--- src/rtl/ahb_lite_master_if.sv ---
// ahb_lite_master_if
//   Single-outstanding AHB-lite initiator. One local command becomes one AHB-lite
//   SINGLE transfer, and the block then returns read data and error status to the local side.
//   Misaligned or oversize commands are rejected locally and never reach the bus.
//
// Ports
//   clk_i, rst_i              clock and synchronous active-high reset
//   cmd_valid_i / cmd_ready_o local command handshake
//   cmd_write_i, cmd_addr_i,  command fields, captured on accept
//   cmd_size_i, cmd_wdata_i
//   resp_valid_o              one-cycle completion pulse
//   resp_rdata_o, resp_err_o  valid with resp_valid_o, zero otherwise
//   wait_cnt_o                data-phase hready_i-low cycles of the last transfer, saturating
//   haddr_o .. hwdata_o       AHB-lite master outputs (all registered)
//   hready_i, hresp_i,        AHB-lite slave-side inputs
//   hrdata_i
//   dbg_state_o               current FSM state (IDLE=0, ADDR=1, DATA=2, REJ=3)
//
// Handshake: a command transfers on a rising edge where cmd_valid_i and cmd_ready_o
// are both high. The command fields must be stable while cmd_valid_i is high.
// cmd_ready_o is high only in IDLE and outside reset. A response has no back-pressure.
// resp_valid_o is a single-cycle pulse, and the local side must take it in that cycle.
module ahb_lite_master_if #(
  parameter int WAIT_CNT_W = 16
) (
  input  logic                  clk_i,
  input  logic                  rst_i,
  input  logic                  cmd_valid_i,
  output logic                  cmd_ready_o,
  input  logic                  cmd_write_i,
  input  logic [31:0]           cmd_addr_i,
  input  logic [2:0]            cmd_size_i,
  input  logic [31:0]           cmd_wdata_i,
  output logic                  resp_valid_o,
  output logic [31:0]           resp_rdata_o,
  output logic                  resp_err_o,
  output logic [WAIT_CNT_W-1:0] wait_cnt_o,
  output logic [31:0]           haddr_o,
  output logic [1:0]            htrans_o,
  output logic                  hwrite_o,
  output logic [2:0]            hsize_o,
  output logic [2:0]            hburst_o,
  output logic [3:0]            hprot_o,
  output logic                  hmastlock_o,
  output logic [31:0]           hwdata_o,
  input  logic                  hready_i,
  input  logic [1:0]            hresp_i,
  input  logic [31:0]           hrdata_i,
  output logic [1:0]            dbg_state_o
);

  localparam int HADDR_WIDTH = 32;
  localparam int HDATA_WIDTH = 32;

  localparam logic [1:0] HTRANS_IDLE   = 2'b00;
  localparam logic [1:0] HTRANS_NONSEQ = 2'b10;

  typedef enum logic [1:0] {
    S_IDLE = 2'd0,
    S_ADDR = 2'd1,
    S_DATA = 2'd2,
    S_REJ  = 2'd3
  } state_t;

  state_t state;

  logic cmd_reject;
  logic unused_hresp;

  // hresp_i[1] (RETRY/SPLIT in full AHB) has no meaning on AHB-lite.
  assign unused_hresp = hresp_i[1];

  // Reject a command whose size is above a word, or a command that is not aligned to its own size.
  assign cmd_reject = (cmd_size_i > 3'd2) ||
                      ((cmd_size_i == 3'd1) && cmd_addr_i[0]) ||
                      ((cmd_size_i == 3'd2) && (cmd_addr_i[1:0] != 2'b00));

  assign cmd_ready_o = (state == S_IDLE) && !rst_i;
  assign dbg_state_o = state;

  assign hburst_o    = 3'b000;
  assign hprot_o     = 4'b0011;
  assign hmastlock_o = 1'b0;

  always_ff @(posedge clk_i) begin
    if (rst_i) begin
      state        <= S_IDLE;
      htrans_o     <= HTRANS_IDLE;
      haddr_o      <= '0;
      hwrite_o     <= 1'b0;
      hsize_o      <= 3'd0;
      hwdata_o     <= '0;
      resp_valid_o <= 1'b0;
      resp_rdata_o <= '0;
      resp_err_o   <= 1'b0;
      wait_cnt_o   <= '0;
    end else begin
      // The response fields are pulses. They are zero in every cycle that is not a completion cycle.
      resp_valid_o <= 1'b0;
      resp_err_o   <= 1'b0;
      resp_rdata_o <= '0;
      case (state)
        S_IDLE: begin
          if (cmd_valid_i) begin
            if (cmd_reject) begin
              state <= S_REJ;
            end else begin
              state      <= S_ADDR;
              htrans_o   <= HTRANS_NONSEQ;
              haddr_o    <= cmd_addr_i[HADDR_WIDTH-1:0];
              hwrite_o   <= cmd_write_i;
              hsize_o    <= cmd_size_i;
              // Write data is loaded now and then held through the whole data phase.
              hwdata_o   <= cmd_wdata_i[HDATA_WIDTH-1:0];
              wait_cnt_o <= '0;
            end
          end
        end
        S_ADDR: begin
          // hready_i low here belongs to the previous owner's data phase.
          if (hready_i) begin
            state    <= S_DATA;
            htrans_o <= HTRANS_IDLE;
          end
        end
        S_DATA: begin
          if (hready_i) begin
            state        <= S_IDLE;
            resp_valid_o <= 1'b1;
            resp_err_o   <= hresp_i[0];
            resp_rdata_o <= (!hwrite_o && !hresp_i[0]) ? hrdata_i : '0;
          end else if (wait_cnt_o != '1) begin
            // This also counts the first ERROR cycle. htrans_o is already IDLE, so no cancel is needed.
            wait_cnt_o <= wait_cnt_o + WAIT_CNT_W'(1);
          end
        end
        S_REJ: begin
          state        <= S_IDLE;
          resp_valid_o <= 1'b1;
          resp_err_o   <= 1'b1;
        end
        default: state <= S_IDLE;
      endcase
    end
  end

endmodule
--- config.mk ---
export PLATFORM = ihp-sg13g2
export DESIGN_NAME = ahb_lite_master_if
export DESIGN_NICKNAME = d
export VERILOG_FILES = /design/src/rtl/ahb_lite_master_if.sv
export SDC_FILE = /design/constraint.sdc
export NUM_CORES = 1
export LEC_CHECK = 0
export ABC_AREA = 0
export BUFFER_PORTS_ARGS = -buffer_cell sg13g2_buf_2
export CAP_MARGIN = 15
export CORE_MARGIN = 20
export CORE_UTILIZATION = 25
export CTS_CLUSTER_DIAMETER = 80
export CTS_CLUSTER_SIZE = 7
export DETAILED_ROUTE_END_ITERATION = 8
export GPL_ROUTABILITY_DRIVEN = 0
export PLACE_DENSITY = 0.45
export SLEW_MARGIN = 20
export SYNTH_ARGS = -nofsm -noshare
export SYNTH_HDL_FRONTEND = slang
export SYNTH_SLANG_ARGS = --single-unit
export TNS_END_PERCENT = 20
--- constraint.sdc ---
create_clock -name clk_i -period 1.65 [get_ports clk_i]
set_input_delay 0.33 -clock clk_i [delete_from_list [all_inputs] [get_ports clk_i]]
set_output_delay 0.33 -clock clk_i [all_outputs]
set_load 0.1 [all_outputs]
### Word level (Yosys, flattened, before mapping)

Index checks and enable logic that the tools add are counted.

* bits in registers: 122
* bits in latches: 0
* bits in writable memories: 0
* memory bits (read-only): 0
* input port bits: 106
* logic and storage cells: 63
* memories: 0

* add/sub/neg operators: 1
* multipliers: 0
* div/mod/pow operators: 0
* order comparisons: 1
* equal/unequal tests: 12
* shift operators: 0
* multiplexer cells: 17
* bitwise gates (word level): 4
* reductions and logical operators: 18

Operators with widths (count)
* two-way mux 16 bit: 4
* one-hot mux 16 bit (2 select lines): 1
* adder 16 x 1 -> 16 bit (second input constant): 1
* inequality test 16 bit (second input constant): 1
* two-way mux 2 bit: 6
* inequality test 2 bit (second input constant): 6
* one-hot mux 2 bit (4 select lines): 1
* AND reduction 3 bit: 2
* nonzero test 2 bit: 3
* AND reduction 5 bit: 1
* == test 2 bit (second input constant): 2
* logical AND 1 bit: 4
* inverter 1 bit: 4
* one-hot mux 1 bit (2 select lines): 2
* one-hot mux 2 bit (2 select lines): 1
* AND reduction 4 bit: 1
* OR reduction 4 bit: 1
* == test 3 x 1 -> 1 bit (second input constant): 1
* == test 3 x 2 -> 1 bit (second input constant): 1
* greater-than comparator 3 x 2 -> 1 bit (second input constant): 1
* zero test 1 bit: 3
* == test 2 x 1 -> 1 bit (second input constant): 1
* zero test 2 bit: 1
* logical OR 1 bit: 2
* two-way mux 1 bit: 2

### Depth between registers and ports, before layout

Gate-level depths: netlist of run 1.

* depth in word-level cells: 7
* gate-level depth with buffers: 8

### Worst setup path after synthesis of run 1

No wires, ideal clock.

* path type: input -> output
* start: input rst_i
* end: output cmd_ready_o
* data arrival time: 1.344 ns
* path slack: -0.024 ns
* cell stages on the path: 4
* buffers on the path: 3
* cells stage by stage: buf_1 -> buf_1 -> buf_1 -> nor2_1

* cells in the longest elaborated chain, start to end: 2

Ends and longest elaborated chain
* start: declaration: RTL line 27 `input logic rst_i,`
* zero test 1 bit: RTL line 78 `assign cmd_ready_o = (state == S_IDLE) && !rst_i;`
* logical AND 1 bit: RTL line 78
* end: declaration: RTL line 29 `output logic cmd_ready_o,`

No other way between the ends.

### Worst setup path in the final report of run 1

* start: register wait_cnt_o[5]
* end: register wait_cnt_o[3]

* cells in the longest elaborated chain, start to end: 3

Ends and longest elaborated chain
* start: declaration: RTL line 37 `output logic [WAIT_CNT_W-1:0] wait_cnt_o,`
* start signal: assignment: RTL line 134 `wait_cnt_o <= wait_cnt_o + WAIT_CNT_W'(1);`
* inequality test 16 bit: RTL line 132 `end else if (wait_cnt_o != '1) begin`
* inequality test 2 bit (no line)
* AND reduction 5 bit (no line)

No other way between the ends.
A chain may end at the register's enable or synchronous reset.

==> results of run 1 <==
## metrics by stage
stage	cells	cell area [um^2]
2_1_floorplan	650	10300
3_3_place_gp	893	12500
3_5_place_dp	893	12500
4_1_cts	949	14000
5_1_grt	949	14000
6_report	949	14000
## state kept, by name (all words and copies together) (netlist names)
name and count:
resp_valid_o 1, hwrite_o 1, hsize_o 3, resp_rdata_o 32, dbg_state_o 2, wait_cnt_o 16
resp_err_o 1, hwdata_o 32, haddr_o 32, htrans_o 1
## worst max path at each step
stage | slack (ns) | startpoint | endpoint | depth (start not counted)
floorplan | 0.05 | wait_cnt_o[0] | wait_cnt_o[0] | 6
global placement | 0.15 | cmd_size_i[0] | haddr_o[29] | 8
detailed placement | 0.15 | cmd_size_i[0] | haddr_o[30] | 8
CTS | 0.19 | wait_cnt_o[1] | wait_cnt_o[3] | 6
global route | 0.10 | wait_cnt_o[1] | wait_cnt_o[3] | 6
finish | 0.20 | wait_cnt_o[5] | wait_cnt_o[3] | 6
## where the power goes
part           switching [mW]  total [mW]  internal, mW
logic                   0.472       0.639         0.167
registers              0.0229        4.09          4.06
clock network            1.17        4.05          2.88
## routing by layer
layer	up-vias	global-route usage, %	wire length [um]
Metal5	-	0	0
Metal4	0	0	320
Metal3	35	11.1	12800
Metal2	1968	13.7	12200
Metal1	2558	-	-
## logic make-up after synthesis
family	after synthesis	synth area share [%]
other	2	0.155
buffers and inverters	48	3.83
and+or+nand+nor	239	21.1
DFF	121	63.5
AOI/OAI and AO/OA	112	11.5
## cell usage in the layout (no fill, tap or decap), types with 5 or more instances in the layout
master and count:
buf_16 16, nor2_1 8, buf_2 235, tiehi 123
buf_8 35, tielo 7, or4_1 5, a221oi_1 8
buf_1 45, o21ai_1 15, and2_1 38, inv_1 14
dfrbpq_1 121, nand2_1 147, nor3_1 11, a21oi_1 84
## layout make-up
type / count / area, um^2
inverters: 7 / 38.1
repair buffers: 284 / 2530
tie cells: 130 / 943
fillers: 2364 / 22400
clock buffers: 49 / 1500
flip-flops and latches: 121 / 5930
clock inverters: 7 / 38.1
multi-input cells: 351 / 3040
==> flow_metrics.py, run 1 <==
metrics = {
    "sta": {
        "drv_slew": 0,
        "fmax_ghz": 0.691,
        "worst_slack_ns": 0.202,
        "drv_fanout": 1,
        "final-hold-violation-count": 0,
        "clock_skew_ns": 0.00640,
        "finalCritPeriodShare_pct": 87.7,
        "period_minus_slack_ns": 1.45,
        "worst_hold_slack_ns": 0.109,
        "worstMarginPinSlew_ns": 0.359,
        "setup_tns_ns": 0,
        "rsz0062_at_grt": "false",
        "setup-violations-final": 0,
        "relSlewSlack_pct": 85.7,
    },
    "clocking": {
        "cts_max_path_buffers": 3,
        "h-tree-depth": 5,
        "post_cts_resized": 0,
        "cts_tree": "built",
        "cts_root_buffer": "buf_8",
        "path_clk_slew_ns": 0.02,
        "holdBufCountCts": 0,
        "numClockSinks": 121,
        "cts_setup_buffers": 0,
        "clk-insertion-delay-late_ns": 0.37,
        "cts_made_buffers": 49,
    },
    "cells_and_area": {
        "fin_util_pct": 38.5,
        "fin_nets": 1050,
        "area_delta_synth_final_pct": 50.2,
        "drive_gt1_share_pct": 30.9,
        "diodes": 0,
    },
    "yosys": {
        "synth_cells": 522,
        "avgSynthCellArea_um2": 17.9,
        "ys_seq_area_share_pct": 63.5,
        "synth_common_cells": "147 x nand2_1, 121 x dfrbpq_1, 84 x a21oi_1",
        "synth_top_area_share_pct": 63.5,
        "synthTopCellsByArea": "dfrbpq_1 63%, nand2_1 11%, a21oi_1 8.2%",
        "ys.warnings.count": 1,
        "yosysMostFrequentCell": "nand2_1",
        "post_synth_instance_area_mm2": 0.00934,
        "synth-seq-cells": 121,
        "yosys.area.top_type": "dfrbpq_1",
        "synthFlopType": "dfrbpq_1",
        "synth_cell_types": 29,
    },
    "floorplanning": {
        "fp.coreArea_mm2": 0.0365,
        "initial_core_util_pct": 25.6,
        "die-area_mm2": 0.0544,
        "pin_count": 237,
        "fp.dieH_um": 233,
        "die_x_um": 233,
        "taps": 0,
        "rows": 50,
    },
    "run_status": {
        "failed_checks": "fanout limit",
        "outcome": "finished with violations",
    },
    "power_and_ir_drop": {
        "cellLeakagePower_nw": 1480,
        "total_power_mw": 8.78,
        "cellPowerDensity_mw_per_mm2": 626,
        "irDropWorstVdd_mv": 8.53,
    },
    "placement": {
        "hpwl_um": 20000,
        "portBuffers": 226,
        "dpl_worst_slack_ns": 0.154,
    },
    "setup_path": {
        "reg2regPathDepth": 6,
        "r2r_setup_slack_ns": 0.20,
        "worstSetupEndpointType": "flop",
        "crit_path_start_kind": "flop",
        "cp_data_arrival_time_ns": 1.68,
        "worstReg2RegEnd": "wait_cnt_o[3]",
        "cpMaxStageDelayCell": "nand4_1",
        "crit_fanout": 8,
        "path_cells": "nand4_1 > or3_2 > nor2_2 > buf_2 > a221oi_1 > o21ai_1",
        "crit_path_max_incr_delay_ns": 0.27,
        "path_buf_inv": 1,
        "path_class": "reg -> reg",
        "critPathTopFamily": "simple AND/OR/NAND/NOR gates",
        "rr_startpoint": "wait_cnt_o[5]",
        "critPathRequiredTime_ns": 1.88,
    },
    "grt": {
        "antenna_found_initial": 0,
        "track_usage_pct": 6.12,
        "grt_max_degree": 17,
        "overflow": 0,
        "grt_pass1_wl_um": 36600,
        "first_global_vias": 4895,
    },
    "hold_path": {
        "worstHoldPathType": "in -> reg",
        "whs_endpoint": "resp_rdata_o[16]",
        "hold_path_startpoint": "hrdata_i[16]",
        "whs_path_depth": 2,
    },
    "drt": {
        "wire_per_inst_um": 26.6,
        "avgViaCountPerCell": 4.81,
        "first_pass_iters": 4,
        "via_count": 4561,
        "drc": 0,
        "postRouteAntennaNets": 0,
        "wirelength_um": 25300,
        "first_iter_violations": 155,
    },
    "run": {
        "drv_cap": 0,
    },
}
(Power assumes the default switching activity.)
==> inputs of run 2 (changes only) <==
- ABC_AREA: 0 -> 1
- PLACE_DENSITY: 0.45 -> 0.46
- clock period: 1.65 -> 1.25 ns (I/O delays scaled with it)
==> run 2 against run 1 <==
The run ends with fanout limit, setup timing unresolved. Sequential power up 36%. Clock skew down 0.0021 ns. Synthesized cell count up 6.5%. Non-clock buffer count up 49. Global-route usage down 0.17 points. Critical path depth up 7. Count of clock-buffer cells in the layout up 2. Total power up 43%. Sequential cell count unchanged. Routed wire length down 2.4%. Cell count up 8.7%. Critical path type unchanged. Largest power group unchanged.
==> flow_metrics.py, run 2 <==
metrics = {
    "drt": {
        "via_count": 4688,
        "first_iter_violations": 113,
        "wirelength_um": 24700,
        "wire_per_inst_um": 23.9,
        "postRouteAntennaNets": 0,
        "drc": 0,
        "avgViaCountPerCell": 4.54,
        "first_pass_iters": 4,
    },
    "yosys": {
        "yosys.area.top_type": "dfrbpq_1",
        "yosysMostFrequentCell": "dfrbpq_1",
        "avgSynthCellArea_um2": 17.0,
        "synth_cell_types": 24,
        "ys_seq_area_share_pct": 62.6,
        "synth-seq-cells": 121,
        "synthTopCellsByArea": "dfrbpq_1 63%, a21oi_1 7.4%, o21ai_1 6.9%",
        "synth_common_cells": "121 x dfrbpq_1, 92 x inv_1, 77 x a21oi_1",
        "post_synth_instance_area_mm2": 0.00947,
        "synth_cells": 556,
        "ys.warnings.count": 1,
        "synth_top_area_share_pct": 62.6,
        "synthFlopType": "dfrbpq_1",
    },
    "hold_path": {
        "whs_path_depth": 2,
        "worstHoldPathType": "in -> reg",
    },
    "run": {
        "drv_cap": 0,
    },
    "grt": {
        "grt_max_degree": 17,
        "first_global_vias": 5154,
        "grt_pass1_wl_um": 36300,
        "track_usage_pct": 5.95,
        "antenna_found_initial": 0,
        "overflow": 0,
    },
    "sta": {
        "period_minus_slack_ns": 1.52,
        "drv_fanout": 1,
        "worstMarginPinSlew_ns": 0.237,
        "rsz0062_at_grt": "true",
        "worst_slack_ns": -0.266,
        "clock_skew_ns": 0.00428,
        "worst_hold_slack_ns": 0.0386,
        "relSlewSlack_pct": 90.6,
        "finalCritPeriodShare_pct": 121,
        "fmax_ghz": 0.660,
        "drv_slew": 0,
        "setup-violations-final": 16,
        "final-hold-violation-count": 0,
    },
    "cells_and_area": {
        "drive_gt1_share_pct": 34.2,
        "fin_util_pct": 40.8,
        "layout_common_cells": "238 x buf_2, 123 x tiehi, 112 x dfrbpq_1",
        "num-fill-cells": 2383,
        "diodes": 0,
        "fin_nets": 1131,
        "top_regs": "haddr_o x32, hwdata_o x32, resp_rdata_o x32",
        "area_delta_synth_final_pct": 58.2,
        "layout_commonest_cell": "buf_2",
    },
    "setup_path": {
        "reg2regPathDepth": 13,
        "crit_path_max_incr_delay_ns": 0.18,
        "worstSetupEndpointType": "flop",
        "cpMaxStageDelayCell": "dfrbpq_2",
        "crit_fanout": 4,
        "path_buf_inv": 3,
        "path_cells": "nand2_2 > nor3_2 > nand4_1 > nor3_2 > nand4_1 > nor3_2 > nand4_1 > buf_1 > nand2_2 > inv_4 > buf_8 > nor2_2 > nor2_2",
        "crit_path_start_kind": "flop",
        "cp_data_arrival_time_ns": 1.76,
        "crit_cells": 13,
        "path_class": "reg -> reg",
        "critPathTopFamily": "simple AND/OR/NAND/NOR gates",
        "critPathRequiredTime_ns": 1.50,
    },
    "clocking": {
        "h-tree-depth": 5,
        "cts_made_buffers": 49,
        "cts_root_buffer": "buf_8",
        "path_clk_slew_ns": 0.02,
        "cts_max_path_buffers": 3,
        "numClockSinks": 121,
        "cts_tree": "built",
        "clk-insertion-delay-late_ns": 0.36,
    },
    "run_status": {
        "outcome": "finished with violations",
        "failed_checks": "fanout limit, setup timing",
    },
    "power_and_ir_drop": {
        "cellLeakagePower_nw": 1450,
        "cellPowerDensity_mw_per_mm2": 837,
        "total_power_mw": 12.5,
        "irDropWorstVdd_mv": 9.14,
    },
    "floorplanning": {
        "fp.coreArea_mm2": 0.0367,
        "pin_count": 237,
        "initial_core_util_pct": 25.8,
        "die_x_um": 235,
        "fp.dieH_um": 235,
        "taps": 0,
        "rows": 50,
        "die-area_mm2": 0.0551,
    },
    "placement": {
        "hpwl_um": 20200,
        "portBuffers": 226,
    },
}
-- run 2: cell types whose count changed after synthesis, sizes merged, moves of 4 or more --
cell | previous run | this run
a21oi | 84 | 77
a221oi | 8 | 0
and2 | 38 | 1
inv | 7 | 93
nand2 | 147 | 29
nand3 | 4 | 24
nor2 | 10 | 37
nor2b | 4 | 37
nor4 | 4 | 0
o21ai | 15 | 72
or4 | 7 | 0
-- run 2: cells by family after synthesis --
| family | share of synthesized area [%] |
|---|---|
| other | 0.153 |
| AOI/OAI and AO/OA | 14.4 |
| buffers and inverters | 9.25 |
| DFF | 62.6 |
| and+or+nand+nor | 13.6 |
-- run 2: repair_timing --
action | CTS | global route
resized for setup | 7 | 13
hold endpoints to repair | 0 | 3
hold buffers | 0 | 3
setup buffers | 3 | 1
pin swaps | 4 | 5
setup endpoints to repair | 25 | 73
-- run 2: worst paths after layout --
path	from	to	slack, ns
setup / recovery	wait_cnt_o[1]	wait_cnt_o[6]	-0.27
hold / removal	hrdata_i[3]	resp_rdata_o[3]	0.04
setup reg to reg	wait_cnt_o[1]	wait_cnt_o[6]	-0.27
hold reg to reg	hsize_o[2]	hsize_o[2]	0.31
-- run 2: final cells by class --
type / instances / area (um^2) / share of cell area (%)
clock buffer: 51 / 1520 / 10.1
sequential: 121 / 5940 / 39.7
clock inverter: 7 / 38.1 / 0.254
timing repair buffer: 333 / 3320 / 22.1
multi-input combinational: 297 / 2710 / 18.1
inverter: 93 / 517 / 3.45
tie: 130 / 943 / 6.30
-- run 2: metal layers --
metal / part of all wire [%] / track usage, % / vias to the layer above / wire [um]
Metal3: 52 / 11.4 / 12 / 12900
Metal2: 47 / 12.5 / 1992 / 11700
Metal5: 0 / 0 / - / 0
Metal4: 0.34 / 0 / 0 / 84
Metal1: - / - / 2684 / -
-- run 2: power breakdown --
| part | total (mW) | internal (mW) | switching (mW) |
|---|---|---|---|
| clock | 5.34 | 3.82 | 1.52 |
| sequential | 5.58 | 5.51 | 0.0667 |
| combinational | 1.63 | 0.485 | 1.14 |
-- run 2: per-stage QoR --
stage	setup WS, ns	setup TNS, ns	cells	instance area, um^2
floorplan	-0.547	-9.31	684	10400
global placement	-0.220	-5.78	967	13300
detailed placement	-0.304	-6.86	967	13300
CTS	-0.304	-4.37	1028	14900
global route	-0.436	-6.75	1032	15000
finish	-0.266	-3.91	1032	15000
==> inputs of run 3 (changes only) <==
- ABC_CLOCK_PERIOD_IN_PS: unset -> 1250
- BUFFER_PORTS_ARGS: -buffer_cell sg13g2_buf_2 -> -buffer_cell sg13g2_buf_4
==> run 3 against run 2 <==
The run still ends with fanout limit, setup timing unresolved. Clock skew rose by 0.0044 ns. Die area did not move. Highest routed layer unchanged. First-iteration DRC count rose by 13%. Sequential share of layout area fell by 3.4 points.
==> flow_metrics.py, run 3 (synthesized netlist as in run 2, its figures left out) <==
metrics = {
    "run_status": {
        "outcome": "finished with violations",
        "failed_checks": "fanout limit, setup timing",
    },
    "cells_and_area": {
        "diodes": 0,
        "layout_common_cells": "231 x buf_4, 123 x tiehi, 112 x dfrbpq_1",
        "fin_cells": 1052,
        "drive_gt1_share_pct": 33.0,
        "layout_commonest_cell": "buf_4",
        "num-fill-cells": 2237,
        "regArea_mm2": 0.00594,
        "area_delta_synth_final_pct": 73.0,
        "fin_nets": 1151,
        "multi_input_area_mm2": 0.00268,
        "top_regs": "haddr_o x32, hwdata_o x32, resp_rdata_o x32",
    },
    "power_and_ir_drop": {
        "cellLeakagePower_nw": 1410,
        "total_power_mw": 12.7,
        "cellPowerDensity_mw_per_mm2": 778,
        "irDropWorstVdd_mv": 16.2,
    },
    "drt": {
        "via_count": 4767,
        "first_iter_violations": 128,
        "wirelength_um": 25600,
        "drc": 0,
        "avgViaCountPerCell": 4.53,
        "first_pass_iters": 4,
        "postRouteAntennaNets": 0,
        "wire_per_inst_um": 24.3,
    },
    "clocking": {
        "cts_tree": "built",
        "cts_made_buffers": 49,
        "numClockSinks": 121,
        "path_clk_slew_ns": 0.02,
        "cts_root_buffer": "buf_8",
        "clk-insertion-delay-late_ns": 0.37,
        "h-tree-depth": 5,
        "cts_max_path_buffers": 3,
    },
    "sta": {
        "rsz0062_at_grt": "true",
        "final-hold-violation-count": 0,
        "fmax_ghz": 0.664,
        "clock_skew_ns": 0.00872,
        "worst_hold_slack_ns": 0.0316,
        "relSlewSlack_pct": 93.0,
        "worst_slack_ns": -0.256,
        "finalCritPeriodShare_pct": 120,
        "worstMarginPinSlew_ns": 0.177,
        "drv_fanout": 1,
        "setup-violations-final": 16,
        "period_minus_slack_ns": 1.51,
        "drv_slew": 0,
    },
    "setup_path": {
        "crit_path_max_incr_delay_ns": 0.18,
        "crit_cells": 12,
        "critPathTopFamily": "simple AND/OR/NAND/NOR gates",
        "crit_fanout": 4,
        "crit_path_start_kind": "flop",
        "reg2regPathDepth": 12,
        "critPathRequiredTime_ns": 1.49,
        "path_class": "reg -> reg",
        "cpMaxStageDelayCell": "dfrbpq_2",
        "path_cells": "nand2_2 > nor3_2 > nand4_1 > nor3_2 > nand4_1 > nor3_2 > nand4_1 > buf_4 > nand2_2 > buf_2 > nand2_1 > a21oi_1",
        "cp_data_arrival_time_ns": 1.75,
        "r2r_setup_slack_ns": -0.26,
        "path_buf_inv": 2,
        "worstSetupEndpointType": "flop",
    },
    "grt": {
        "antenna_found_initial": 0,
        "overflow": 0,
        "grt_max_degree": 17,
        "first_global_vias": 5168,
        "track_usage_pct": 6.12,
        "grt_pass1_wl_um": 37000,
    },
    "floorplanning": {
        "fp.coreArea_mm2": 0.0367,
        "fp.dieH_um": 235,
        "initial_core_util_pct": 25.8,
        "pin_count": 237,
        "rows": 50,
        "die_x_um": 235,
        "die-area_mm2": 0.0551,
        "taps": 0,
    },
    "placement": {
        "portBuffers": 226,
        "dp_cells": 965,
        "hpwl_um": 20600,
    },
    "hold_path": {
        "worstHoldPathType": "in -> reg",
        "whs_path_depth": 2,
    },
    "run": {
        "drv_cap": 0,
    },
}
## run 3: cell count changes in the layout (fill, tap and decap cells not counted)
| cell | delta |
|---|---|
| a21oi_2 | -1 |
| buf_2 | -219 |
| nand2_2 | -2 |
| buf_1 | -2 |
| buf_4 | +228 |
| a21oi_1 | +1 |
| dlygate4sd3_1 | +22 |
| nor3_1 | +1 |
| nor2_1 | +2 |
| nand2_1 | +2 |
| nor2_2 | -2 |
| nor3_2 | -1 |
| buf_16 | -1 |
| buf_8 | -8 |
## run 3: layout make-up
type,instances,area share (%)
inverter,93,3.16
clock buffer,51,9.27
timing repair buffer,353,29.0
clock inverter,7,0.232
sequential,121,36.3
tie,130,5.76
multi-input combinational,297,16.3
## run 3: what timing repair did
item	in CTS	in global routing
hold buffers	9	16
hold endpoints to repair	9	16
pin swaps	4	2
setup buffers	3	2
setup endpoints to repair	21	82
gates resized for setup	6	11
## run 3: metal layers
layer	share of wire [%]	track usage [%]	wire, um
Metal2	47	13.0	12100
Metal3	52	11.6	13300
Metal4	0.66	0	170
Metal5	0	0	0
## run 3: where the power goes
| group | switching (mW) | total, mW | internal [mW] |
|---|---|---|---|
| Clock | 1.54 | 5.36 | 3.82 |
| Sequential | 0.0700 | 5.58 | 5.51 |
| Combinational | 1.15 | 1.81 | 0.658 |
| Total | 2.76 | 12.7 | 9.99 |
## run 3: stage by stage
stage | utilization (%) | area [um^2] | setup slack [ns] | setup TNS [ns]
after floorplan | - | 10400 | -0.547 | -9.31
after global placement | 39.0 | 14300 | -0.193 | -4.66
after detailed placement | 39.0 | 14300 | -0.265 | -7.85
after CTS | 43.8 | 16100 | -0.267 | -3.96
after global routing | 44.6 | 16400 | -0.423 | -11.94
final | 44.6 | 16400 | -0.256 | -3.78
## run 3: worst paths after layout
path / start / endpoint
setup / recovery: wait_cnt_o[1] / wait_cnt_o[11]
hold / removal: hrdata_i[20] / resp_rdata_o[20]
setup reg to reg: wait_cnt_o[1] / wait_cnt_o[11]
hold reg to reg: hsize_o[2] / hsize_o[2]
